`src/rtl/apb_master_bridge.sv`:
```
// APB4 requester: valid/ready command stream in, one APB transfer to one of NSLV
// completers, valid/ready response out. Adds decode errors, PSLVERR capture and a wait-state timeout.
module apb_master_bridge #(
  parameter int ADDRWIDTH = 8,
  parameter int DATAWIDTH = 32,
  parameter int NSLV      = 4,
  parameter int TIMEOUT   = 16
) (
  input  logic                        clk,
  input  logic                        reset,
  input  logic                        cmd_valid,
  output logic                        cmd_ready,
  input  logic                        cmd_write,
  input  logic [ADDRWIDTH-1:0]        cmd_addr,
  input  logic [DATAWIDTH-1:0]        cmd_wdata,
  input  logic [DATAWIDTH/8-1:0]      cmd_strb,
  output logic                        rsp_valid,
  input  logic                        rsp_ready,
  output logic [DATAWIDTH-1:0]        rsp_rdata,
  output logic                        rsp_err,
  output logic                        rsp_timeout,
  output logic [NSLV-1:0]             PSEL,
  output logic                        PENABLE,
  output logic                        PWRITE,
  output logic [ADDRWIDTH-1:0]        PADDR,
  output logic [DATAWIDTH-1:0]        PWDATA,
  output logic [DATAWIDTH/8-1:0]      PSTRB,
  input  logic [NSLV*DATAWIDTH-1:0]   PRDATA,
  input  logic [NSLV-1:0]             PREADY,
  input  logic [NSLV-1:0]             PSLVERR
);

  localparam int SELW  = $clog2(NSLV);
  localparam int STRBW = DATAWIDTH / 8;
  localparam int CNTW  = (TIMEOUT == 0) ? 1 : $clog2(TIMEOUT + 1);
  localparam logic [SELW:0]   NSLV_W  = (SELW + 1)'(NSLV);
  localparam logic [CNTW-1:0] TO_LAST = CNTW'((TIMEOUT == 0) ? 0 : TIMEOUT - 1);

  typedef enum logic [1:0] {IDLE, SETUP, ACCESS, RESP} state_t;

  state_t              state, state_next;
  logic [SELW-1:0]     idx, idx_next;
  logic [CNTW-1:0]     wait_cnt, wait_cnt_next;

  logic                cmd_ready_d, rsp_valid_d, rsp_err_d, rsp_timeout_d;
  logic [DATAWIDTH-1:0] rsp_rdata_d, pwdata_d;
  logic [NSLV-1:0]     psel_d;
  logic                penable_d, pwrite_d;
  logic [ADDRWIDTH-1:0] paddr_d;
  logic [STRBW-1:0]    pstrb_d;

  logic [SELW-1:0]     cmd_idx;
  logic                cmd_idx_ok, cmd_hs, rsp_hs;
  logic                sel_ready, sel_err, timeout_hit;
  logic [DATAWIDTH-1:0] prdata_arr [NSLV];
  logic [DATAWIDTH-1:0] sel_rdata;

  assign cmd_idx    = cmd_addr[ADDRWIDTH-1 -: SELW];
  assign cmd_idx_ok = {1'b0, cmd_idx} < NSLV_W;
  assign cmd_hs     = cmd_valid & cmd_ready;
  assign rsp_hs     = rsp_valid & rsp_ready;

  always_comb begin
    for (int unsigned i = 0; i < NSLV; i++) begin
      prdata_arr[i] = PRDATA[i*DATAWIDTH +: DATAWIDTH];
    end
  end

  // Only the selected completer's handshake inputs are ever looked at.
  assign sel_ready   = PREADY[idx];
  assign sel_err     = PSLVERR[idx];
  assign sel_rdata   = prdata_arr[idx];
  assign timeout_hit = (TIMEOUT != 0) && (wait_cnt == TO_LAST);

  always_ff @(posedge clk or negedge reset) begin
    if (!reset) begin
      state       <= IDLE;
      idx         <= '0;
      wait_cnt    <= '0;
      cmd_ready   <= 1'b0;
      rsp_valid   <= 1'b0;
      rsp_err     <= 1'b0;
      rsp_timeout <= 1'b0;
      rsp_rdata   <= '0;
      PSEL        <= '0;
      PENABLE     <= 1'b0;
      PWRITE      <= 1'b0;
      PADDR       <= '0;
      PWDATA      <= '0;
      PSTRB       <= '0;
    end else begin
      state       <= state_next;
      idx         <= idx_next;
      wait_cnt    <= wait_cnt_next;
      cmd_ready   <= cmd_ready_d;
      rsp_valid   <= rsp_valid_d;
      rsp_err     <= rsp_err_d;
      rsp_timeout <= rsp_timeout_d;
      rsp_rdata   <= rsp_rdata_d;
      PSEL        <= psel_d;
      PENABLE     <= penable_d;
      PWRITE      <= pwrite_d;
      PADDR       <= paddr_d;
      PWDATA      <= pwdata_d;
      PSTRB       <= pstrb_d;
    end
  end

  always_comb begin
    state_next    = state;
    idx_next      = idx;
    wait_cnt_next = wait_cnt;
    case (state)
      IDLE: begin
        if (cmd_hs) begin
          idx_next      = cmd_idx;
          wait_cnt_next = '0;
          state_next    = cmd_idx_ok ? SETUP : RESP;
        end
      end
      SETUP:  state_next = ACCESS;
      ACCESS: begin
        if (sel_ready || timeout_hit) begin
          state_next = RESP;
        end else if (wait_cnt != '1) begin
          wait_cnt_next = wait_cnt + 1'b1;
        end
      end
      RESP: begin
        if (rsp_hs) state_next = IDLE;
      end
      default: state_next = IDLE;
    endcase
  end

  always_comb begin
    cmd_ready_d   = (state_next == IDLE);
    rsp_valid_d   = rsp_valid;
    rsp_err_d     = rsp_err;
    rsp_timeout_d = rsp_timeout;
    rsp_rdata_d   = rsp_rdata;
    psel_d        = PSEL;
    penable_d     = PENABLE;
    pwrite_d      = PWRITE;
    paddr_d       = PADDR;
    pwdata_d      = PWDATA;
    pstrb_d       = PSTRB;
    case (state)
      IDLE: begin
        if (cmd_hs && cmd_idx_ok) begin
          psel_d   = NSLV'(1) << cmd_idx;
          paddr_d  = cmd_addr;
          pwrite_d = cmd_write;
          pwdata_d = cmd_write ? cmd_wdata : '0;
          pstrb_d  = cmd_write ? cmd_strb : '0;
        end
      end
      SETUP: penable_d = 1'b1;
      ACCESS: begin
        if (state_next == RESP) begin
          psel_d        = '0;
          penable_d     = 1'b0;
          rsp_valid_d   = 1'b1;
          rsp_err_d     = sel_ready ? sel_err : 1'b1;
          rsp_timeout_d = !sel_ready;
          rsp_rdata_d   = (sel_ready && !PWRITE && !sel_err) ? sel_rdata : '0;
        end
      end
      RESP: begin
        // Decode errors enter RESP with rsp_valid still low; raise it one cycle later.
        if (!rsp_valid) begin
          rsp_valid_d   = 1'b1;
          rsp_err_d     = 1'b1;
          rsp_timeout_d = 1'b0;
          rsp_rdata_d   = '0;
        end else if (rsp_hs) begin
          rsp_valid_d   = 1'b0;
          rsp_err_d     = 1'b0;
          rsp_timeout_d = 1'b0;
        end
      end
      default: ;
    endcase
  end

endmodule
```
`config.mk`:
```
export PLATFORM = ihp-sg13g2
export DESIGN_NAME = apb_master_bridge
export DESIGN_NICKNAME = d
export VERILOG_FILES = /design/src/rtl/apb_master_bridge.sv
export SDC_FILE = /design/constraint.sdc
export NUM_CORES = 1
export LEC_CHECK = 0
export BUFFER_PORTS_ARGS = -buffer_cell sg13g2_buf_2
export CAP_MARGIN = 25
export CORE_MARGIN = 18
export CORE_UTILIZATION = 40
export CTS_CLUSTER_DIAMETER = 100
export CTS_CLUSTER_SIZE = 8
export DETAILED_ROUTE_END_ITERATION = 8
export GPL_ROUTABILITY_DRIVEN = 0
export PLACE_DENSITY = 0.7
export SLEW_MARGIN = 20
export SYNTH_ARGS = -nofsm -noshare
export SYNTH_HDL_FRONTEND = slang
export SYNTH_SLANG_ARGS = --single-unit
export TNS_END_PERCENT = 100
```
`constraint.sdc`:
```
create_clock -name clk -period 1.61 [get_ports clk]
set_input_delay 0.0805 -clock clk [delete_from_list [all_inputs] [get_ports clk]]
set_output_delay 0.0805 -clock clk [all_outputs]
set_load 0.01 [all_outputs]
```
==> flow_summary.yaml, run 1 <==
setup_path:
  critical_path_buf_inv_count: 3
  crit_path_start_kind: "flip-flop"
  cp.arrival_ns: 1.68
  critPathTopFamily: "buffers and inverters"
  cp_slowest_cell: "dlygate4sd3_1"
  cp_cell_sequence: "nor2_2, and3_2, buf_4, buf_2, nand3_1, dlygate4sd3_1, o21ai_1"
  slowest_delay_ns: 0.41
  end_kind: "flip-flop"
  crit_type: "flip-flop to flip-flop"
  worstPathRequired_ns: 1.77
  critPathMaxFanout: 8
timing:
  max_freq_mhz: 658.3
  skew_ns: 0.002983
  setup_viol: 0
  relSlewSlack_pct: 84.83
  finalWorstSetupSlack_ns: 0.09082
  hold_violations: 0
  grt_setup_unrepaired: "no"
  worst_pin_slew_ns: 0.3804
  period_needed_ns: 1.519
  fin_tns_setup_ns: 0
  drv_fanout: 1
  timing.final.crit_share_pct: 94.36
  whs_ns: 0.03582
  slew_viol_final: 0
place:
  port_buffers: 270
  dp_slack_ns: 0.2447
  dp_hpwl_mm: 20.12
  post-place-cells: 747
  placed_cell_area_sq_um: 11550
power_and_ir_drop:
  ir_drop_uv: 9095
  p_per_area_nw_per_um2: 872.6
  leakage_nw: 681.9
  totalPowerFinal_mw: 11.42
synthesis:
  yosysSeqAreaShare_pct: 50.02
  synth.area.mux_share_pct: 22.61
  synth.avg_cell_area_sq_um: 20.29
  ys_ff_latch: 93
  synth_comb_area_leader: "multiplexers"
  yosysWarnings: 1
  synth_cell_type_count: 24
  synth_area_sq_um: 9108
  syn_inst: 449
  synthXorXnorAreaFrac_pct: 0
  synth_fp_nets: 634
  synth-compound-area-share_pct: 6.633
  yosys.area_share.simple_pct: 10.44
cts:
  cts_tree: "done"
  clock_latency_ns: 0.29
  clock-sinks: 93
  htree_levels: 4
  postCtsSetupRepairBufs: 0
  cts_buffers: 17
  clk_pin_slew_worst_paths_ns: 0.03
  cts_root_buf: "buf_8"
  cts_buffer_depth: 2
outcome:
  violations: "fanout limit"
  outcome: "finished with violations"
global_route:
  antenna_found_initial: 0
  grt_pass1_wl_mm: 37.08
  grt_pass1_vias: 5139
  grt_start_max_net_pins: 17
  track_usage_pct: 9.509
  grt-ovfl-total: 0
detailed_routing:
  drc: 0
  post_drt_wl_per_cell_um: 31.64
  drt.antenna.violating_nets: 0
  drt-total-wl_mm: 25.76
  vias: 4704
  drt_iter0_drc: 235
  via_per_inst: 5.779
  dr.pass1.iters: 4
cells_and_area:
  most-common-layout-cells: "283 x buf_2, 92 x dfrbpq_1, 80 x inv_1"
  nNetsFinal: 998
  drive_gt1_share_pct: 37.59
  diodes: 0
  fin_area_sq_um: 13090
  fin_cells: 814
  final_util_pct: 59.09
  syn2layout_area_growth_pct: 43.69
  layout_commonest_cell: "buf_2"
floorplanning:
  rows: 39
  initial_core_util_pct: 41.12
  die_area_sq_um: 34930
  io_pins: 271
  die_w_um: 186.9
  taps: 0
  die_y_um: 186.9
  placeableCoreArea_sq_um: 22150
flow_run:
  max_cap_viol_count: 0
hold_path:
  hold_class: "primary input to flip-flop"
-- synth_stat cells --
master     n  area [sq um]
buf_8      2         47.17
mux2_1    40         725.8
buf_1     15         108.9
nand2_1    6         43.55
or3_1      3         38.10
or2_1      1         9.072
o21ai_1   44         399.2
a21oi_1    8         72.58
nor2b_1    4         36.29
buf_2     12         108.9
nor2_1     5         36.29
nor3_1    35         317.5
mux4_1    35          1334
inv_1     77         419.1
buf_16     4         181.4
and3_1     3         38.10
buf_4      5         72.58
a21oi_2    2         29.03
a21o_1     7         88.91
dfrbpq_1  93          4556
nand3_1   40         362.9
a221oi_1   1         14.52
and4_1     1         14.52
nand2b_1   6         54.43
-- timing repair --
item,in CTS,in global routing
hold buffers,47,0
hold endpoints to repair,44,0
gates resized for setup,0,4
endpoints found under the setup margin,0,3
-- worst reg2reg max path: cells and delay by family (launching register included) --
kind | cells | stage delay (ns)
AOI/OAI and AO/OA | 1 | 0.05
buffers and inverters | 3 | 0.69
DFF | 1 | 0.24
and+or+nand+nor | 3 | 0.41
-- metal layers --
| layer | wire length, um | vias up | GRT usage, % |
|---|---|---|---|
| Metal1 | - | 2397 | - |
| Metal2 | 12070 | 2176 | 21.83 |
| Metal3 | 12450 | 131 | 16.17 |
| Metal4 | 1236 | 0 | 0.6674 |
| Metal5 | 0 | - | 0 |
-- cells by family after synthesis --
logic type | after synthesis
muxes | 75
buffers and inverters | 115
DFF | 93
AOI/OAI and AO/OA | 62
and+or+nand+nor | 104
-- final timing paths --
path,start,end,slack [ns],cells past startpoint
worst max-delay path,state[1],PSTRB[0],0.09,7
max in group asynchronous,reset,PADDR[2],1.02,3
worst max register to register,state[1],PSTRB[0],0.09,7
min in group asynchronous,reset,PWDATA[21],0.05,1
worst min-delay path,rsp_ready,rsp_valid,0.04,4
worst min register to register,PENABLE,PENABLE,0.29,2
-- final cells by class --
type / count / area [sq um]
Clock buffer: 17 / 749.3
Clock inverter: 3 / 16.33
Fill cell: 1090 / 9061
Inverter: 77 / 419.1
Multi-Input combinational cell: 241 / 3618
Sequential cell: 93 / 4558
Timing Repair Buffer: 383 / 3727
-- where the power goes --
group	internal, mW	total (mW)	switching, mW
Combinational	2.33	4.17	1.84
Clock	1.49	2.19	0.700
Sequential	4.61	5.06	0.443
Total	8.44	11.4	2.98
-- state kept, by name, summed over array words and instances, names as in the netlist --
register	cells
cmd_ready	1
PENABLE	1
PWDATA	32
PWRITE	1
rsp_timeout	1
PADDR	8
rsp_valid	1
state	2
PSEL	4
PSTRB	4
rsp_err	1
rsp_rdata	32
wait_cnt	5
Note: power is estimated with default switching activity, not from simulation.
==> run 2: changes to the inputs <==
--- a/config.mk
+++ b/config.mk
@@ -7,6 +7,7 @@
 export LEC_CHECK = 0
 export BUFFER_PORTS_ARGS = -buffer_cell sg13g2_buf_2
 export CAP_MARGIN = 25
+export CORE_ASPECT_RATIO = 1.4
 export CORE_MARGIN = 18
 export CORE_UTILIZATION = 40
 export CTS_CLUSTER_DIAMETER = 100
==> run 2 against run 1 <==
  * The flow still finishes with violations (fanout limit)
  * First-iteration DRC count is 12% lower
  * Total power down 0.21%
  * Cell count stayed put
  * Register-to-register slack gained 0.07 ns
  * Clock-buffer cell count unchanged
  * Sequential cell count unchanged
  * Die area grew 0.44%
  * Global-route usage shrank 0.21 points
  * Sequential power hardly changed
  * Design area is 0.17% higher
  * Critical path depth unchanged
  * Clock power about the same
  * Largest power group unchanged
==> flow_summary.yaml, run 2 (same netlist as run 1, synthesis figures left out) <==
timing:
  grt_setup_unrepaired: "no"
  fin_tns_setup_ns: 0
  drv_fanout: 1
  hold_violations: 0
  worst_pin_slew_ns: 0.3692
  skew_ns: 0.01324
  period_needed_ns: 1.444
  setup_viol: 0
  slew_viol_final: 0
  relSlewSlack_pct: 85.28
  timing.final.crit_share_pct: 89.72
  max_freq_mhz: 692.3
power_and_ir_drop:
  leakage_nw: 682.3
  p_per_area_nw_per_um2: 869.3
  totalPowerFinal_mw: 11.40
  ir_drop_uv: 10160
cells_and_area:
  syn2layout_area_growth_pct: 43.92
  nNetsFinal: 998
  layout_commonest_cell: "buf_2"
  largest_registers: "PWDATA x32, rsp_rdata x32, PADDR x8"
  most-common-layout-cells: "276 x buf_2, 93 x dfrbpq_1, 80 x inv_1"
  final_util_pct: 59.27
  fin_cells: 814
  diodes: 0
  n_fill_cell: 1088
  fin_area_sq_um: 13110
  drive_gt1_share_pct: 36.86
global_route:
  grt_start_max_net_pins: 17
  antenna_found_initial: 0
  grt-ovfl-total: 0
  track_usage_pct: 9.300
  grt_use_metal2_pct: 22.85
  grt_pass1_vias: 4953
  use_metal4_pct: 0.1819
  gr-usage-metal3_pct: 15.01
  grt_pass1_wl_mm: 36.16
  grt-busiest-layer: "Metal2"
outcome:
  outcome: "finished with violations"
  violations: "fanout limit"
floorplanning:
  placeableCoreArea_sq_um: 22120
  rows: 46
  die_y_um: 214.5
  io_pins: 271
  initial_core_util_pct: 41.18
  die_area_sq_um: 35090
  die_w_um: 163.5
  taps: 0
setup_path:
  critPathTopFamily: "buffers and inverters"
  cp_cell_sequence: "nor2_1, and3_2, buf_8, buf_1, nand3_1, dlygate4sd3_1, o21ai_1"
  critPathMaxFanout: 8
  critical_path_buf_inv_count: 3
  slowest_delay_ns: 0.39
  crit_type: "flip-flop to flip-flop"
  cp.arrival_ns: 1.60
  worstPathRequired_ns: 1.77
  cp_slowest_cell: "dlygate4sd3_1"
  crit_path_start_kind: "flip-flop"
  end_kind: "flip-flop"
cts:
  clock_latency_ns: 0.30
  clk_pin_slew_worst_paths_ns: 0.03
  clock-sinks: 93
  cts_buffer_depth: 2
  cts_buffers: 17
  cts_tree: "done"
  htree_levels: 4
  cts_root_buf: "buf_8"
detailed_routing:
  drt_iter0_drc: 206
  drc: 0
  post_drt_wl_per_cell_um: 30.24
  vias: 4521
  drt-total-wl_mm: 24.61
  drt.antenna.violating_nets: 0
  via_per_inst: 5.554
  dr.pass1.iters: 4
place:
  post-place-cells: 748
  placed_cell_area_sq_um: 11600
  dp_hpwl_mm: 20.27
  port_buffers: 270
hold_path:
  hold_class: "primary input to flip-flop"
flow_run:
  max_cap_viol_count: 0
[run 2: cell count changes in the layout (fill, tap and decap cells not counted), moves of 2 or more]
cell,previous run,this run
buf_1,52,58
buf_2,283,276
buf_8,1,5
dlygate4sd3_1,47,45
[run 2: where the power goes]
| part | total [mW] | switching [mW] | internal (mW) |
|---|---|---|---|
| combinational | 4.19 | 1.83 | 2.36 |
| sequential | 5.03 | 0.419 | 4.61 |
| clock | 2.18 | 0.685 | 1.49 |
| total | 11.4 | 2.93 | 8.46 |
[run 2: per-stage QoR]
step	hold slack [ns]	setup WS, ns
after CTS	0.004073	0.02021
final	0.01424	0.1656
after global placement	0.2486	0.2449
after detailed placement	0.2516	0.1742
after floorplan	0.1775	0.4313
after global routing	0.002780	0.03900
[run 2: final timing paths]
kind / from / endpoint / slack [ns] / cells after the start
min reg2reg: PWDATA[29] / PWDATA[29] / 0.29 / 2
min: cmd_addr[6] / PADDR[6] / 0.01 / 2
max in group asynchronous: reset / rsp_rdata[4] / 1.10 / 3
max reg2reg: state[1] / PWDATA[15] / 0.17 / 7
max: state[1] / PWDATA[15] / 0.17 / 7
min in group asynchronous: reset / PSEL[1] / 0.18 / 2
[run 2: repair_timing]
action / in CTS / in global routing
setup buffers: 0 / 1
endpoints found under the hold margin: 43 / 0
hold buffers: 45 / 0
gates resized for setup: 0 / 1
setup endpoints to repair: 0 / 2
[run 2: final cells by class]
| type | instances | area (sq um) | area share (%) |
|---|---|---|---|
| clock buffer | 17 | 749.3 | 5.716 |
| clock inverter | 3 | 16.33 | 0.1246 |
| sequential | 93 | 4556 | 34.75 |
| inverter | 77 | 419.1 | 3.197 |
| multi-input combinational | 241 | 3614 | 27.57 |
| timing repair buffer | 383 | 3754 | 28.64 |
[run 2: layer usage]
metal	up-vias	wire length, um
Metal5	-	0
Metal4	0	321
Metal1	2393	-
Metal3	48	11360
Metal2	2080	12940
[run 2: worst reg2reg max path: cells and delay by family (launching register included)]
kind	cells	stage delay [ns]
buffers and inverters	3	0.62
AND/OR/NAND/NOR	3	0.41
AO/OA/AOI/OAI	1	0.04
flip-flops	1	0.24
==> run 3: changes to the inputs <==
==> constraint.sdc (replaced) <==
create_clock -name clk -period 1.4 [get_ports clk]
set_input_delay 0.07 -clock clk [delete_from_list [all_inputs] [get_ports clk]]
set_output_delay 0.07 -clock clk [all_outputs]
set_load 0.01 [all_outputs]
==> run 3 against run 2 <==
  * The run still ends with fanout limit unresolved
  * Worst setup slack got worse by 0.061 ns
  * Clock skew shrank 0.011 ns
  * Critical path depth unchanged
  * Via count grew 1.4%
  * Largest cell class unchanged
  * Largest power group unchanged
  * Highest routed layer unchanged
==> flow_summary.yaml, run 3 (same netlist as run 1, synthesis figures left out) <==
setup_path:
  crit_type: "flip-flop to flip-flop"
  worstPathRequired_ns: 1.57
  cp-startpoint: "PADDR[6]"
  timing.rr.end: "rsp_rdata[12]"
  end_kind: "flip-flop"
  cp-endpoint: "rsp_rdata[12]"
  r2r_slack_ns: 0.10
  crit_path_start_kind: "flip-flop"
  cp.arrival_ns: 1.47
  r2r-start: "PADDR[6]"
  critPathMaxFanout: 8
  reg2reg_depth: 7
timing:
  worst_pin_slew_ns: 0.3140
  relSlewSlack_pct: 87.48
  fin_tns_setup_ns: 0
  setup_viol: 0
  skew_ns: 0.001862
  max_freq_mhz: 772.0
  hold_violations: 0
  grt_setup_unrepaired: "no"
  period_needed_ns: 1.295
  drv_fanout: 1
  timing.final.crit_share_pct: 92.53
  slew_viol_final: 0
cts:
  cts_buffers: 17
  htree_levels: 4
  cts_root_buf: "buf_8"
  cts_tree: "done"
  clk_pin_slew_worst_paths_ns: 0.03
  clock_latency_ns: 0.29
  cts_buffer_depth: 2
  clock-sinks: 93
global_route:
  track_usage_pct: 9.226
  grt_pass1_wl_mm: 36.03
  grt_start_max_net_pins: 17
  grt-ovfl-total: 0
  antenna_found_initial: 0
  grt_pass1_vias: 4916
power_and_ir_drop:
  ir_drop_uv: 11180
  p_clk_share_pct: 19.0
  totalPowerFinal_mw: 13.13
  p_sw_share_pct: 25.62
  comb_power_share_pct: 37.0
  netSwitchingPower_mw: 3.363
  leakage_nw: 677.1
  p_seq_share_pct: 44.0
  intPower_mw: 9.762
  p_per_area_nw_per_um2: 996.7
detailed_routing:
  drt_iter0_drc: 226
  vias: 4585
  post_drt_wl_per_cell_um: 30.07
  via_per_inst: 5.605
  drt-total-wl_mm: 24.60
  drt.antenna.violating_nets: 0
  dr_wl_metal3_mm: 11.09
  drc: 0
  dr.pass1.iters: 4
  wl_metal2_mm: 13.13
  dr_wl_metal4_um: 387
cells_and_area:
  drive_gt1_share_pct: 37.78
  diodes: 0
  layout_commonest_cell: "buf_2"
  nNetsFinal: 1002
  largest_registers: "PWDATA x32, rsp_rdata x32, PADDR x8"
  syn2layout_area_growth_pct: 44.58
  most-common-layout-cells: "286 x buf_2, 93 x dfrbpq_1, 80 x inv_1"
flow_run:
  max_cap_viol_count: 0
floorplanning:
  io_pins: 271
  die_w_um: 163.5
  taps: 0
  initial_core_util_pct: 41.18
  die_area_sq_um: 35090
  placeableCoreArea_sq_um: 22120
  die_y_um: 214.5
  rows: 46
outcome:
  violations: "fanout limit"
  outcome: "finished with violations"
place:
  port_buffers: 270
  dp_hpwl_mm: 20.38
hold_path:
  hold_class: "primary input to asynchronous set/reset pin"
[run 3: changes by cell type in the layout (fill, tap and decap cells not counted), sizes merged]
cell  before  now
buf      355  359
[run 3: how the worst min path moves through the flow]
stage,cells past startpoint,slack [ns],endpoint
finish,1,0.02,PADDR[7]
global route,1,0.02,PADDR[6]
CTS,1,0.02,PADDR[6]
detailed placement,3,0.24,PWDATA[19]
global placement,3,0.24,PWDATA[28]
floorplan,0,0.17,PADDR[0]
[run 3: per-stage QoR]
step,instance area (sq um),utilization [%],hold WS [ns],std cells,worst slack (ns)
2_1_floorplan,9108,-,0.1670,449,0.2213
3_3_place_gp,11660,52.73,0.2394,753,0.09623
4_1_cts,13160,59.52,0.02360,818,0.02054
6_report,13170,59.54,0.02406,818,0.1046
5_1_grt,13170,59.54,0.01654,818,0.009317
3_5_place_dp,11660,52.73,0.2437,753,0.01392
[run 3: final cells by class]
cell class                      count  area (sq um)
Clock inverter                      3         16.33
Inverter                           77         419.1
Timing Repair Buffer              387          3814
Multi-Input combinational cell    241          3614
Clock buffer                       17         749.3
Fill cell                        1089          8949
Sequential cell                    93          4556
[run 3: what timing repair did]
item | CTS | global route
hold buffers | 45 | 0
setup buffers | 0 | 0
gates resized for setup | 0 | 3
endpoints found under the setup margin | 0 | 10
hold endpoints to repair | 46 | 0
[run 3: routing by layer]
| layer | track usage (%) | vias up | share of wire, % |
|---|---|---|---|
| Metal3 | 14.49 | 86 | 45 |
| Metal5 | 0 | - | 0 |
| Metal4 | 0 | 0 | 1.6 |
| Metal1 | - | 2402 | - |
| Metal2 | 23.36 | 2097 | 53 |
[run 3: power groups by stage]
| stage | logic (mW) | registers, mW | clock network (mW) |
|---|---|---|---|
| after floorplan | 3.21 | 5.90 | 0 |
| after global placement | 4.69 | 5.78 | 0 |
| after detailed placement | 4.78 | 5.81 | 0 |
| after CTS | 4.87 | 5.79 | 2.54 |
| after global routing | 5.22 | 5.88 | 2.62 |
| final | 4.86 | 5.77 | 2.49 |
[run 3: worst max-delay path: stages (launching register included)]
cell      delay, ns
dfrbpq_1       0.20
buf_2          0.16
buf_1          0.12
buf_2          0.21
mux4_1         0.30
inv_1          0.04
nor3_1         0.03
mux2_1         0.12
